### config.mk
export PLATFORM = ihp-sg13g2
export DESIGN_NAME = scan_capture_ctrl
export DESIGN_NICKNAME = d
export VERILOG_FILES = /design/src/rtl/scan_capture_ctrl.sv
export SDC_FILE = /design/constraint.sdc
export NUM_CORES = 1
export LEC_CHECK = 0
export BUFFER_PORTS_ARGS = -buffer_cell sg13g2_buf_2
export CAP_MARGIN = 20
export CORE_MARGIN = 22
export CORE_UTILIZATION = 40
export CTS_BUF_LIST = sg13g2_buf_4 sg13g2_buf_8
export CTS_CLUSTER_DIAMETER = 200
export DETAILED_ROUTE_END_ITERATION = 12
export HOLD_SLACK_MARGIN = 0.03
export MAX_ROUTING_LAYER = Metal4
export PLACE_DENSITY = 0.61
export SYNTH_ARGS = -nofsm -noshare
export SYNTH_HDL_FRONTEND = slang
export SYNTH_SLANG_ARGS = --single-unit
### constraint.sdc
create_clock -name i_clk -period 3.3 [get_ports i_clk]
set_clock_uncertainty 0.05 [all_clocks]
set_input_delay 0.165 -clock i_clk [delete_from_list [all_inputs] [get_ports i_clk]]
set_output_delay 0.165 -clock i_clk [all_outputs]
set_load 0.02 [all_outputs]
### src/rtl/scan_capture_ctrl.sv
// Freezes a scan chain, shifts it out SCAN_WIDTH bits per cycle from the tail, and packs the
// slices into WORD_WIDTH-bit words on a valid/ready stream.
module scan_capture_ctrl #(
  parameter int SCAN_WIDTH   = 1,
  parameter int WORD_WIDTH   = 32,
  parameter int CHAIN_CYCLES = 64,
  parameter bit RECIRC       = 1'b0
) (
  input  logic                  i_clk,
  input  logic                  i_rst,
  input  logic                  i_start,
  output logic                  o_busy,
  output logic                  o_done,
  output logic                  o_scan_any,
  output logic                  o_scan_mode,
  output logic [SCAN_WIDTH-1:0] o_chain_head,
  input  logic [SCAN_WIDTH-1:0] i_chain_tail,
  output logic [WORD_WIDTH-1:0] o_word_data,
  output logic                  o_word_valid,
  input  logic                  i_word_ready,
  output logic                  o_word_last
);

  localparam int P     = WORD_WIDTH / SCAN_WIDTH;
  localparam int POS_W = (P > 1) ? $clog2(P) : 1;
  localparam int CNT_W = $clog2(CHAIN_CYCLES + 1);
  localparam logic [POS_W-1:0] POS_MAX = POS_W'(P - 1);
  localparam logic [CNT_W-1:0] CNT_MAX = CNT_W'(CHAIN_CYCLES - 1);

  typedef enum logic [1:0] {StIdle, StShift, StStall, StDrain} state_t;

  state_t                r_state;
  logic [CNT_W-1:0]      r_cnt;
  logic [POS_W-1:0]      r_pos;
  logic [WORD_WIDTH-1:0] r_acc;
  logic [WORD_WIDTH-1:0] r_word_data;
  logic                  r_word_valid;
  logic                  r_word_last;
  logic                  r_busy;
  logic                  r_done;
  logic                  r_scan_any;
  logic                  r_scan_mode;

  logic                  w_xfer;
  logic                  w_cnt_last;
  logic                  w_word_done;
  logic                  w_next_completes;
  logic                  w_out_full_after;
  logic [CNT_W-1:0]      w_cnt_nxt;
  logic [POS_W-1:0]      w_pos_nxt;
  logic [WORD_WIDTH-1:0] w_acc_nxt;

  always_comb begin
    w_xfer           = r_word_valid && i_word_ready;
    w_cnt_last       = (r_cnt == CNT_MAX);
    w_word_done      = (r_pos == POS_MAX) || w_cnt_last;
    w_acc_nxt        = r_acc | (WORD_WIDTH'(i_chain_tail) << (32'(r_pos) * SCAN_WIDTH));
    w_cnt_nxt        = r_cnt + CNT_W'(1);
    w_pos_nxt        = (r_pos == POS_MAX) ? '0 : r_pos + POS_W'(1);
    w_next_completes = (w_pos_nxt == POS_MAX) || (w_cnt_nxt == CNT_MAX);
    // Output register occupancy after this edge, assuming a SHIFT cycle.
    w_out_full_after = w_word_done || (r_word_valid && !i_word_ready);
  end

  always_ff @(posedge i_clk) begin
    r_done <= 1'b0;
    if (i_rst) begin
      r_state      <= StIdle;
      r_cnt        <= '0;
      r_pos        <= '0;
      r_acc        <= '0;
      r_word_data  <= '0;
      r_word_valid <= 1'b0;
      r_word_last  <= 1'b0;
      r_busy       <= 1'b0;
      r_scan_any   <= 1'b0;
      r_scan_mode  <= 1'b0;
    end else begin
      if (w_xfer) begin
        r_word_valid <= 1'b0;
        r_word_last  <= 1'b0;
      end
      case (r_state)
        StIdle: begin
          if (i_start) begin
            r_state     <= StShift;
            r_scan_any  <= 1'b1;
            r_scan_mode <= 1'b1;
            r_busy      <= 1'b1;
            r_cnt       <= '0;
            r_pos       <= '0;
            r_acc       <= '0;
          end
        end
        StShift: begin
          r_cnt <= w_cnt_last ? '0 : w_cnt_nxt;
          r_pos <= w_pos_nxt;
          if (w_word_done) begin
            r_word_data  <= w_acc_nxt;
            r_word_valid <= 1'b1;
            r_word_last  <= w_cnt_last;
            r_acc        <= '0;
          end else begin
            r_acc <= w_acc_nxt;
          end
          if (w_cnt_last) begin
            r_state     <= StDrain;
            r_scan_any  <= 1'b0;
            r_scan_mode <= 1'b0;
          end else if (w_next_completes && w_out_full_after) begin
            // Hold the chain so a completing slice never overwrites an unaccepted word.
            r_state     <= StStall;
            r_scan_mode <= 1'b0;
          end
        end
        StStall: begin
          if (!r_word_valid || i_word_ready) begin
            r_state     <= StShift;
            r_scan_mode <= 1'b1;
          end
        end
        StDrain: begin
          if (w_xfer) begin
            r_state <= StIdle;
            r_busy  <= 1'b0;
            r_done  <= 1'b1;
          end
        end
        default: r_state <= StIdle;
      endcase
    end
  end

  assign o_busy       = r_busy;
  assign o_done       = r_done;
  assign o_scan_any   = r_scan_any;
  assign o_scan_mode  = r_scan_mode;
  assign o_word_data  = r_word_data;
  assign o_word_valid = r_word_valid;
  assign o_word_last  = r_word_last;
  assign o_chain_head = (RECIRC && r_scan_mode) ? i_chain_tail : '0;

endmodule

==> results.tsv, run 1 <==
stage	metric	value	unit
run_status	result_of_the_run	complete, but fails checks	
run_status	failed_checks	max-fanout violations	
finish	ff_latch_area	4120	µm²
detailed_routing	ant_nets	0	
logic_synthesis	dominant_synthesized_flop_cell	sg13g2_dfrbpq_1	
worst_setup_path	crit_path_max_fanout	8	
placed_design	placed_cells	555	
finish	multiInputGateArea	2680	µm²
logic_synthesis	synth_comb_area_leader	simple AND/OR/NAND/NOR gates	
logic_synthesis	synth_seq_cells	84	
timing	setup_tns	0	ns
logic_synthesis	synth_most_common_cell	sg13g2_nor2_1	
clocking	number_of_clock_buffers_inserted_by_tritoncts	17	
worst_setup_path	critical_path.endpoint_type	flip-flop	
finish	design.final.nets	581	
logic_synthesis	syn_inst	427	
worst_setup_path	r2r_cells	8	
timing	number_of_max_fanout_violations_in_the_final_report	1	
logic_synthesis	post_synth_mux_area_share	0.253	%
worst_setup_path	crit-reg2reg-launch	r_cnt[1]$_SDFFE_PP0P_	
detailed_routing	final_routed_wire_length_divided_by_cell_count	20.9	µm
logic_synthesis	synth.yosys.seq_area_share	57.4	%
timing	final_min_period_over_clock_period	51.4	%
worst_setup_path	cp.required	3.45	ns
power	powerDensity	267	nW/µm²
finish	final_util	48.5	%
floorplanning	die_y	178	µm
floorplanning	well_tap_count	0	
timing	slew-limit-headroom	83.9	%
floorplanning	fp-row-count	35	
detailed_routing	route.vias.total	3126	
finish	layout_overhead_on_the_synthesized_area	19.4	%
power	leakage	592	nW
floorplanning	core_region_area	17700	µm²
floorplanning	ioPinCount	44	
logic_synthesis	post_synthesis_simple_gate_area_fraction	25.0	%
global_route	pin_count_of_the_biggest_net_entering_global_routing	17	
logic_synthesis	synth_commonest_cells	90 x sg13g2_nor2_1, 84 x sg13g2_dfrbpq_1, 74 x sg13g2_a21oi_1	
detailed_routing	routed_wl	12200	µm
clocking	clkSinkCount	84	
floorplanning	effective_utilization_at_floorplan	40.6	%
floorplanning	horizontal_extent_of_the_die	178	µm
logic_synthesis	post_synth_instance_area	7170	µm²
timing	fmax	0.590	GHz
global_route	grt_antenna_before_repair	0	
clocking	cts-root-to-sink-buffers	2	
logic_synthesis	synth_top_area_share	57.4	%
logic_synthesis	post_synth.cell_area_avg	16.8	µm²
placed_design	numPortBuffers	42	
worst_setup_path	path_class	flip-flop to flip-flop	
power	ir_worst_vdd	2.69	mV
worst_setup_path	timing.rr.end	o_word_data[8]$_SDFFE_PP0P_	
timing	timing_worst_slew_pin_value	0.403	ns
timing	setup_viol_count_final	0	
clocking	clk-insertion-delay-late	0.34	ns
detailed_routing	drcViolationCount	0	
min_path	hold_path.class	input pin to flip-flop	
clocking	tritoncts_clock_tree	done	
timing	min_period	1.70	ns
timing	final_hold_viol_count	0	
worst_setup_path	reg2reg_slack	1.60	ns
worst_setup_path	crit_arrival	1.84	ns
worst_setup_path	launch_point_of_the_worst_path	r_cnt[1]$_SDFFE_PP0P_	
logic_synthesis	synth_top_cell_by_area	sg13g2_dfrbpq_1	
global_route	grt_pass1_wl	20200	µm
clocking	root_buffer	sg13g2_buf_4	
detailed_routing	viasPerCell	5.33	
clocking	post_cts.resized_instances	0	
logic_synthesis	ys_warn_count	1	
placed_design	dp_hpwl	9400	µm
worst_setup_path	worstSetupEndpoint	o_word_data[8]$_SDFFE_PP0P_	
detailed_routing	detail_route.first_pass.iterations	4	
clocking	cts_max_level	4	
global_route	via_count_of_the_first_global_routing_pass	3327	
global_route	globalRoute.totalOverflow	0	
clocking	post-cts-setup-buffer-count	0	
run	cap_viol_max_count	0	
floorplanning	floorplan.die_area	31600	µm²
finish	drive_above_1_share	10.6	%
timing	setup_repair_after_global_routing_missed_its_margin	no	
logic_synthesis	yosys.area_share.xor_xnor	1.42	%
finish	fill_cells	1090	
finish	post_layout_nonfiller_instances	586	
global_route	global_routing_usage_summed_across_all_routing_layers	7.76	%
logic_synthesis	cell_variety_after_synth	30	
timing	slew_viol_final	0	
placed_design	finalWeightedCongestion	0.586	
detailed_routing	drt_first_iter_violations	151	
worst_setup_path	worst_setup_path_start_kind	flip-flop	
logic_synthesis	synth_area_leaders	sg13g2_dfrbpq_1 57%, sg13g2_a21oi_1 9.4%, sg13g2_nor2_1 9.1%	
finish	n_antenna_cell	0	
logic_synthesis	synth_compound_gate_area_share	10.7	%
clocking	clkTransAtPathRegs	0.04	ns
==> worst min-delay path by stage <==
stage                           from                  endpoint  slack [ns]  cells past startpoint
2_1_floorplan  r_cnt[6]$_SDFFE_PP0P_     r_cnt[6]$_SDFFE_PP0P_        0.20                      2
3_3_place_gp   r_cnt[6]$_SDFFE_PP0P_     r_cnt[6]$_SDFFE_PP0P_        0.21                      2
3_5_place_dp   r_cnt[6]$_SDFFE_PP0P_     r_cnt[6]$_SDFFE_PP0P_        0.21                      2
4_1_cts                      i_start  o_scan_mode$_SDFFE_PP0P_        0.05                      5
5_1_grt                      i_start  o_scan_mode$_SDFFE_PP0P_        0.07                      5
6_report                     i_start  o_scan_mode$_SDFFE_PP0P_        0.07                      5
==> report_power, final <==
part           internal (mW)  switching (mW)
logic                 0.0627           0.138
registers               1.42          0.0169
clock network          0.376           0.271
==> metal layers <==
layer	vias up	global-route usage [%]	wire length, µm
Metal3	29	8.94	5630
Metal4	0	0	115
Metal5	-	-	0
Metal2	1388	14.0	6500
Metal1	1709	-	-
==> area by class of cell <==
class	count	share of cell area, %
multi-input combinational	304	31.3
clock buffer	17	4.58
sequential	84	48.1
timing repair buffer	76	7.55
tie	85	7.21
clock inverter	12	0.763
inverter	8	0.509
==> critical path, cell delays in order, from the launching register on <==
cell             delay (ns)
sg13g2_dfrbpq_1        0.23
sg13g2_nand4_1         0.26
sg13g2_or2_1           0.19
sg13g2_a21oi_2         0.15
sg13g2_buf_1           0.17
sg13g2_buf_1           0.17
sg13g2_buf_1           0.17
sg13g2_nor2_1          0.06
sg13g2_nor3_1          0.11
==> stage by stage <==
| stage | hold WS (ns) | power [mW] | setup slack, ns | cell area [µm²] |
|---|---|---|---|---|
| 5_1_grt | 0.0666 | 2.37 | 1.43 | 8560 |
| 3_5_place_dp | 0.215 | 1.65 | 1.62 | 8070 |
| 3_3_place_gp | 0.210 | 1.65 | 1.70 | 8070 |
| 2_1_floorplan | 0.196 | 1.60 | 2.15 | 7770 |
| 6_report | 0.0698 | 2.29 | 1.60 | 8560 |
| 4_1_cts | 0.0544 | 2.30 | 1.60 | 8560 |
==> registers in the layout (all words and copies together), names as in the netlist <==
name	flops
r_acc	32
o_word_last	1
o_scan_mode	1
r_pos	5
o_done	1
o_busy	1
o_word_data	32
o_scan_any	1
o_word_valid	1
r_state	2
r_cnt	7
==> what timing repair did <==
item                                    4_1_cts  5_1_grt
endpoints found under the hold margin         4        0
endpoints found under the setup margin        0        0
hold buffers                                  2        0
==> logic make-up (layout without fill, tap and decap cells) <==
logic type | count (synthesis) | in the layout
multiplexers | 1 | 1
AND/OR/NAND/NOR | 213 | 213
XOR/XNOR | 7 | 7
other | 2 | 85
AO/OA/AOI/OAI | 83 | 83
flip-flops | 84 | 84
buffers and inverters | 37 | 113
==> layout by cell type, fill, tap and decap left out, types with 2 or more instances in the layout <==
| master | count |
|---|---|
| sg13g2_nor2_1 | 90 |
| sg13g2_buf_8 | 16 |
| sg13g2_buf_2 | 42 |
| sg13g2_nand3b_1 | 3 |
| sg13g2_and3_1 | 2 |
| sg13g2_xor2_1 | 3 |
| sg13g2_tiehi | 84 |
| sg13g2_inv_1 | 20 |
| sg13g2_nand4_1 | 3 |
| sg13g2_dfrbpq_1 | 84 |
| sg13g2_a21oi_1 | 74 |
| sg13g2_nor2b_1 | 6 |
| sg13g2_o21ai_1 | 6 |
| sg13g2_xnor2_1 | 4 |
| sg13g2_nor3_1 | 42 |
| sg13g2_nand2b_1 | 3 |
| sg13g2_dlygate4sd3_1 | 2 |
| sg13g2_and2_1 | 43 |
| sg13g2_nand2_1 | 10 |
| sg13g2_buf_1 | 32 |
| sg13g2_nor3_2 | 2 |
| sg13g2_nand3_1 | 6 |
No activity file was read; power rests on OpenSTA's default activity.
==> run 2: changes to the inputs <==
- PLACE_DENSITY: 0.61 -> 0.64
- clock period: 3.3 -> 1.5 ns (I/O delays scaled with it)
==> results.tsv, run 2 (synthesized netlist as in run 1, its figures left out) <==
stage	metric	value	unit
worst_setup_path	worstSetupEndpoint	r_acc[9]$_SDFFE_PP0P_	
floorplanning	core_region_area	17700	µm²
finish	layout_overhead_on_the_synthesized_area	21.8	%
global_route	global_routing_usage_summed_across_all_routing_layers	7.60	%
timing	fmax	0.733	GHz
timing	setup_repair_after_global_routing_missed_its_margin	no	
worst_setup_path	reg2reg_slack	0.14	ns
timing	final_min_period_over_clock_period	91.0	%
detailed_routing	drt_first_iter_violations	92	
power	p_seq_share	63.0	%
finish	most_common_library_cell_in_the_layout_ignoring_fill_and_taps	sg13g2_nor2_1	
detailed_routing	metal4_length	153	µm
finish	n_antenna_cell	0	
detailed_routing	route.vias.total	3157	
worst_setup_path	crit_path_max_fanout	8	
global_route	grt_antenna_before_repair	0	
worst_setup_path	path_class	flip-flop to flip-flop	
run_status	result_of_the_run	complete, but fails checks	
timing	slew_viol_final	0	
finish	most_used_cells_in_the_layout_excluding_fill_and_tap_cells	90 x sg13g2_nor2_1, 84 x sg13g2_dfrbpq_1, 84 x sg13g2_tiehi	
worst_setup_path	critical_path.endpoint_type	flip-flop	
power	leakage	585	nW
run_status	failed_checks	max-fanout violations	
detailed_routing	drcViolationCount	0	
floorplanning	horizontal_extent_of_the_die	178	µm
clocking	clkSinkCount	84	
timing	timing_worst_slew_pin_value	0.412	ns
clocking	tritoncts_clock_tree	done	
worst_setup_path	critPathMaxStageDelay	0.35	ns
timing	hold-worst-slack	0.220	ns
finish	design.final.nets	594	
clocking	clk-insertion-delay-late	0.34	ns
worst_setup_path	cp.required	1.66	ns
worst_setup_path	launch_point_of_the_worst_path	r_state[0]$_SDFFE_PP0P_	
placed_design	finalWeightedCongestion	0.578	
detailed_routing	viasPerCell	5.27	
timing	slew-limit-headroom	83.6	%
floorplanning	well_tap_count	0	
clocking	cts-root-to-sink-buffers	2	
timing	number_of_max_fanout_violations_in_the_final_report	1	
timing	final_hold_viol_count	0	
floorplanning	fp-row-count	35	
floorplanning	die_y	178	µm
power	powerDensity	576	nW/µm²
floorplanning	floorplan.die_area	31600	µm²
timing	setup_tns	0	ns
global_route	globalRoute.totalOverflow	0	
floorplanning	effective_utilization_at_floorplan	40.6	%
power	power.combinational.fraction	8.9	%
timing	finalWorstSetupSlack	0.135	ns
global_route	grt_pass1_wl	19600	µm
worst_setup_path	critical_path.cell_chain	nand2b_1, nor2_1, nor2_1, nand3_1, buf_2, nor2_1	
worst_setup_path	worst_setup_path_start_kind	flip-flop	
worst_setup_path	r2r_cells	6	
placed_design	dp_hpwl	9330	µm
timing	setup_viol_count_final	0	
run	cap_viol_max_count	0	
detailed_routing	ant_nets	0	
detailed_routing	detail_route.first_pass.iterations	6	
detailed_routing	final_routed_wire_length_divided_by_cell_count	20.3	µm
worst_setup_path	crit_arrival	1.52	ns
worst_setup_path	crit_top_cell	sg13g2_nor2_1	
power	net_switching_share_of_the_total_power	18.3	%
placed_design	numPortBuffers	42	
global_route	via_count_of_the_first_global_routing_pass	3340	
timing	min_period	1.36	ns
worst_setup_path	crit_path_top_delay_cell	sg13g2_nand3_1	
power	ir_worst_vdd	13.7	mV
power	netSwitchingPower	0.921	mW
clocking	cts_max_level	4	
detailed_routing	routed_wl	12200	µm
worst_setup_path	crit-reg2reg-launch	r_state[0]$_SDFFE_PP0P_	
floorplanning	ioPinCount	44	
detailed_routing	metal3RoutedLength	5520	µm
clocking	root_buffer	sg13g2_buf_4	
min_path	hold_path.class	flip-flop to flip-flop	
power	internal-power	4.11	mW
clocking	clkTransAtPathRegs	0.04	ns
power	power_frac_clock	28.1	%
clocking	post_cts.resized_instances	0	
clocking	number_of_clock_buffers_inserted_by_tritoncts	17	
worst_setup_path	timing.rr.end	r_acc[9]$_SDFFE_PP0P_	
finish	drive_above_1_share	12.0	%
placed_design	placement.setup.worst_slack	0.0839	ns
global_route	pin_count_of_the_biggest_net_entering_global_routing	17	
detailed_routing	drt-metal2-wl	6500	µm
==> run 2: cell types whose count changed in the layout (fill, tap and decap cells not counted) <==
cell                  delta
sg13g2_buf_8             +3
sg13g2_buf_2             +7
sg13g2_dlygate4sd3_1     +2
sg13g2_buf_1             +1
==> run 2: critical path, delay by kind of cell (launching register included) <==
| kind | cells | cell delay (ns) |
|---|---|---|
| buffers and inverters | 1 | 0.22 |
| flip-flops | 1 | 0.25 |
| AND/OR/NAND/NOR | 5 | 0.72 |
==> run 2: through the flow <==
step / utilization [%] / cells / total power, mW / instance area (µm²)
floorplan: - / 510 / 3.52 / 7770
detailed placement: 46.5 / 565 / 3.64 / 8200
finish: 49.5 / 599 / 5.03 / 8730
global route: 49.5 / 599 / 5.21 / 8730
CTS: 49.4 / 598 / 5.07 / 8720
global placement: 46.4 / 563 / 3.64 / 8190
==> run 2: layout make-up <==
type	count	area, µm²
Tie cell	85	617
Fill cell	1074	8920
Clock buffer	17	392
Timing Repair Buffer	89	820
Multi-Input combinational cell	304	2680
Sequential cell	84	4120
Clock inverter	12	65.3
Inverter	8	43.5
==> run 2: how the worst min path moves through the flow <==
| stage | from | endpoint | cells after the start |
|---|---|---|---|
| 2_1_floorplan | i_word_ready | o_done$_SDFF_PP0_ | 2 |
| 3_3_place_gp | i_rst | o_word_valid$_SDFF_PP0_ | 2 |
| 3_5_place_dp | i_rst | o_word_valid$_SDFF_PP0_ | 2 |
| 4_1_cts | i_rst | o_word_valid$_SDFF_PP0_ | 3 |
| 5_1_grt | i_rst | o_word_valid$_SDFF_PP0_ | 3 |
| 6_report | r_cnt[6]$_SDFFE_PP0P_ | r_cnt[6]$_SDFFE_PP0P_ | 2 |
==> run 2: metal layers <==
metal	vias up	track usage, %	part of all wire, %
Metal1	1738	-	-
Metal2	1385	13.6	53
Metal3	34	8.83	45
Metal4	0	0	1.3
Metal5	-	-	0
==> run 2: what timing repair did <==
action	4_1_cts	5_1_grt
hold buffers	4	0
setup endpoints to repair	0	8
setup buffers	0	1
hold endpoints to repair	11	0
==> run 2: power by group through the flow <==
| stage | sequential, mW | combinational (mW) | clock, mW |
|---|---|---|---|
| final | 3.17 | 0.448 | 1.41 |
| after global routing | 3.17 | 0.495 | 1.54 |
| after CTS | 3.17 | 0.446 | 1.45 |
| after detailed placement | 3.20 | 0.438 | 0 |
| after global placement | 3.20 | 0.441 | 0 |
| after floorplan | 3.19 | 0.328 | 0 |
==> run 3: changes to the inputs <==
- MAX_ROUTING_LAYER: Metal4 -> not set
==> results.tsv, run 3 (synthesized netlist as in run 1, its figures left out) <==
stage	metric	value	unit
worst_setup_path	critPathBufInv	1	
finish	ff_latch_area	4120	µm²
floorplanning	effective_utilization_at_floorplan	40.6	%
detailed_routing	route.vias.total	3156	
finish	most_common_library_cell_in_the_layout_ignoring_fill_and_taps	sg13g2_nor2_1	
placed_design	dp_hpwl	9330	µm
finish	multiInputGateArea	2680	µm²
detailed_routing	detail_route.first_pass.iterations	6	
timing	slew-limit-headroom	82.8	%
global_route	global_routing_usage_summed_across_all_routing_layers	5.46	%
finish	most_used_cells_in_the_layout_excluding_fill_and_tap_cells	90 x sg13g2_nor2_1, 84 x sg13g2_dfrbpq_1, 84 x sg13g2_tiehi	
floorplanning	well_tap_count	0	
global_route	grt_antenna_before_repair	0	
clocking	cts-root-to-sink-buffers	2	
worst_setup_path	crit_top_cell	sg13g2_nor2_1	
worst_setup_path	path_class	flip-flop to flip-flop	
global_route	via_count_of_the_first_global_routing_pass	3318	
min_path	holdPathStages	2	
placed_design	postPlaceCellArea	8200	µm²
worst_setup_path	r2r_cells	6	
run_status	result_of_the_run	complete, but fails checks	
timing	setup_viol_count_final	0	
worst_setup_path	worst_setup_path_start_kind	flip-flop	
clocking	cts_max_level	4	
clocking	number_of_clock_buffers_inserted_by_tritoncts	17	
timing	setup_repair_after_global_routing_missed_its_margin	no	
finish	design.final.nets	594	
global_route	pin_count_of_the_biggest_net_entering_global_routing	17	
detailed_routing	routed_wl	12100	µm
placed_design	placement.setup.worst_slack	0.0839	ns
finish	n_antenna_cell	0	
worst_setup_path	critical_path.endpoint_type	flip-flop	
run_status	failed_checks	max-fanout violations	
timing	finalWorstSetupSlack	0.120	ns
timing	min_period	1.38	ns
worst_setup_path	cp.required	1.66	ns
timing	timing_worst_slew_pin_value	0.431	ns
finish	layout_overhead_on_the_synthesized_area	21.8	%
clocking	root_buffer	sg13g2_buf_4	
timing	slew_viol_final	0	
worst_setup_path	crit-reg2reg-launch	r_state[0]$_SDFFE_PP0P_	
global_route	grt_pass1_wl	19600	µm
worst_setup_path	timing.rr.end	r_acc[9]$_SDFFE_PP0P_	
power	leakage	585	nW
worst_setup_path	cp_top_family	simple AND/OR/NAND/NOR gates	
placed_design	finalWeightedCongestion	0.471	
timing	setup_tns	0	ns
worst_setup_path	critical_path.cell_chain	nand2b_1, nor2_1, nor2_1, nand3_1, buf_2, nor2_1	
min_path	whs_endpoint	r_cnt[6]$_SDFFE_PP0P_	
finish	fill_cells	1074	
timing	number_of_max_fanout_violations_in_the_final_report	1	
clocking	clk-insertion-delay-late	0.33	ns
detailed_routing	viasPerCell	5.27	
floorplanning	die_y	178	µm
timing	final_hold_viol_count	0	
detailed_routing	drcViolationCount	0	
finish	fin_area	8730	µm²
floorplanning	floorplan.die_area	31600	µm²
worst_setup_path	critPathMaxStageDelay	0.36	ns
detailed_routing	ant_nets	0	
floorplanning	fp-row-count	35	
clocking	post_cts.resized_instances	0	
worst_setup_path	crit_path_top_delay_cell	sg13g2_nand3_1	
floorplanning	core_region_area	17700	µm²
worst_setup_path	crit_arrival	1.54	ns
clocking	clkSinkCount	84	
global_route	globalRoute.totalOverflow	0	
worst_setup_path	reg2reg_slack	0.12	ns
floorplanning	ioPinCount	44	
detailed_routing	drt_first_iter_violations	87	
timing	fmax	0.725	GHz
power	powerDensity	576	nW/µm²
placed_design	numPortBuffers	42	
power	ir_worst_vdd	13.6	mV
run	cap_viol_max_count	0	
finish	drive_above_1_share	12.0	%
min_path	min-delay-start	r_cnt[6]$_SDFFE_PP0P_	
clocking	tritoncts_clock_tree	done	
floorplanning	horizontal_extent_of_the_die	178	µm
timing	final_min_period_over_clock_period	92.0	%
min_path	hold_path.class	flip-flop to flip-flop	
finish	final_util	49.5	%
detailed_routing	final_routed_wire_length_divided_by_cell_count	20.3	µm
clocking	clkTransAtPathRegs	0.04	ns
worst_setup_path	crit_path_max_fanout	8	
## run 3: power breakdown
group | total (mW) | internal [mW] | switching, mW
logic | 0.448 | 0.154 | 0.293
registers | 3.17 | 3.12 | 0.0422
clock network | 1.41 | 0.828 | 0.583
## run 3: worst max path at each step
stage | start | end | slack (ns) | cells past startpoint
floorplan | r_cnt[1]$_SDFFE_PP0P_ | o_word_data[24]$_SDFFE_PP0P_ | 0.35 | 7
global placement | r_cnt[1]$_SDFFE_PP0P_ | o_word_data[19]$_SDFFE_PP0P_ | 0.21 | 7
detailed placement | r_cnt[1]$_SDFFE_PP0P_ | o_word_data[8]$_SDFFE_PP0P_ | 0.08 | 9
CTS | r_cnt[1]$_SDFFE_PP0P_ | o_word_data[12]$_SDFFE_PP0P_ | 0.08 | 9
global route | r_state[0]$_SDFFE_PP0P_ | r_acc[9]$_SDFFE_PP0P_ | 0.01 | 6
finish | r_state[0]$_SDFFE_PP0P_ | r_acc[9]$_SDFFE_PP0P_ | 0.12 | 6
## run 3: repair_timing
| item | 4_1_cts | 5_1_grt |
|---|---|---|
| hold buffers | 4 | 0 |
| hold endpoints to repair | 11 | 0 |
| setup buffers | 0 | 1 |
| endpoints found under the setup margin | 0 | 6 |
## run 3: worst register-to-register path, stage delays in order (launching register included)
cell,delay (ns)
sg13g2_dfrbpq_1,0.25
sg13g2_nand2b_1,0.13
sg13g2_nor2_1,0.06
sg13g2_nor2_1,0.10
sg13g2_nand3_1,0.36
sg13g2_buf_2,0.22
sg13g2_nor2_1,0.08
## run 3: cell type report
cell class | count | area share, %
inverter | 8 | 0.499
timing repair buffer | 89 | 9.39
clock inverter | 12 | 0.748
tie | 85 | 7.07
multi-input combinational | 304 | 30.7
sequential | 84 | 47.1
clock buffer | 17 | 4.49
## run 3: layer usage
| layer | up-vias | global-route usage, % | wire, µm |
|---|---|---|---|
| Metal1 | 1739 | - | - |
| Metal3 | 31 | 8.92 | 5530 |
| Metal4 | 0 | 0 | 121 |
| Metal5 | - | 0 | 0 |
| Metal2 | 1386 | 13.4 | 6480 |
## run 3: per-stage QoR
stage	power, mW	cells	hold slack, ns
CTS	5.07	598	0.216
detailed placement	3.64	565	0.208
global route	5.21	599	0.223
finish	5.03	599	0.219
global placement	3.64	563	0.213
floorplan	3.52	510	0.133
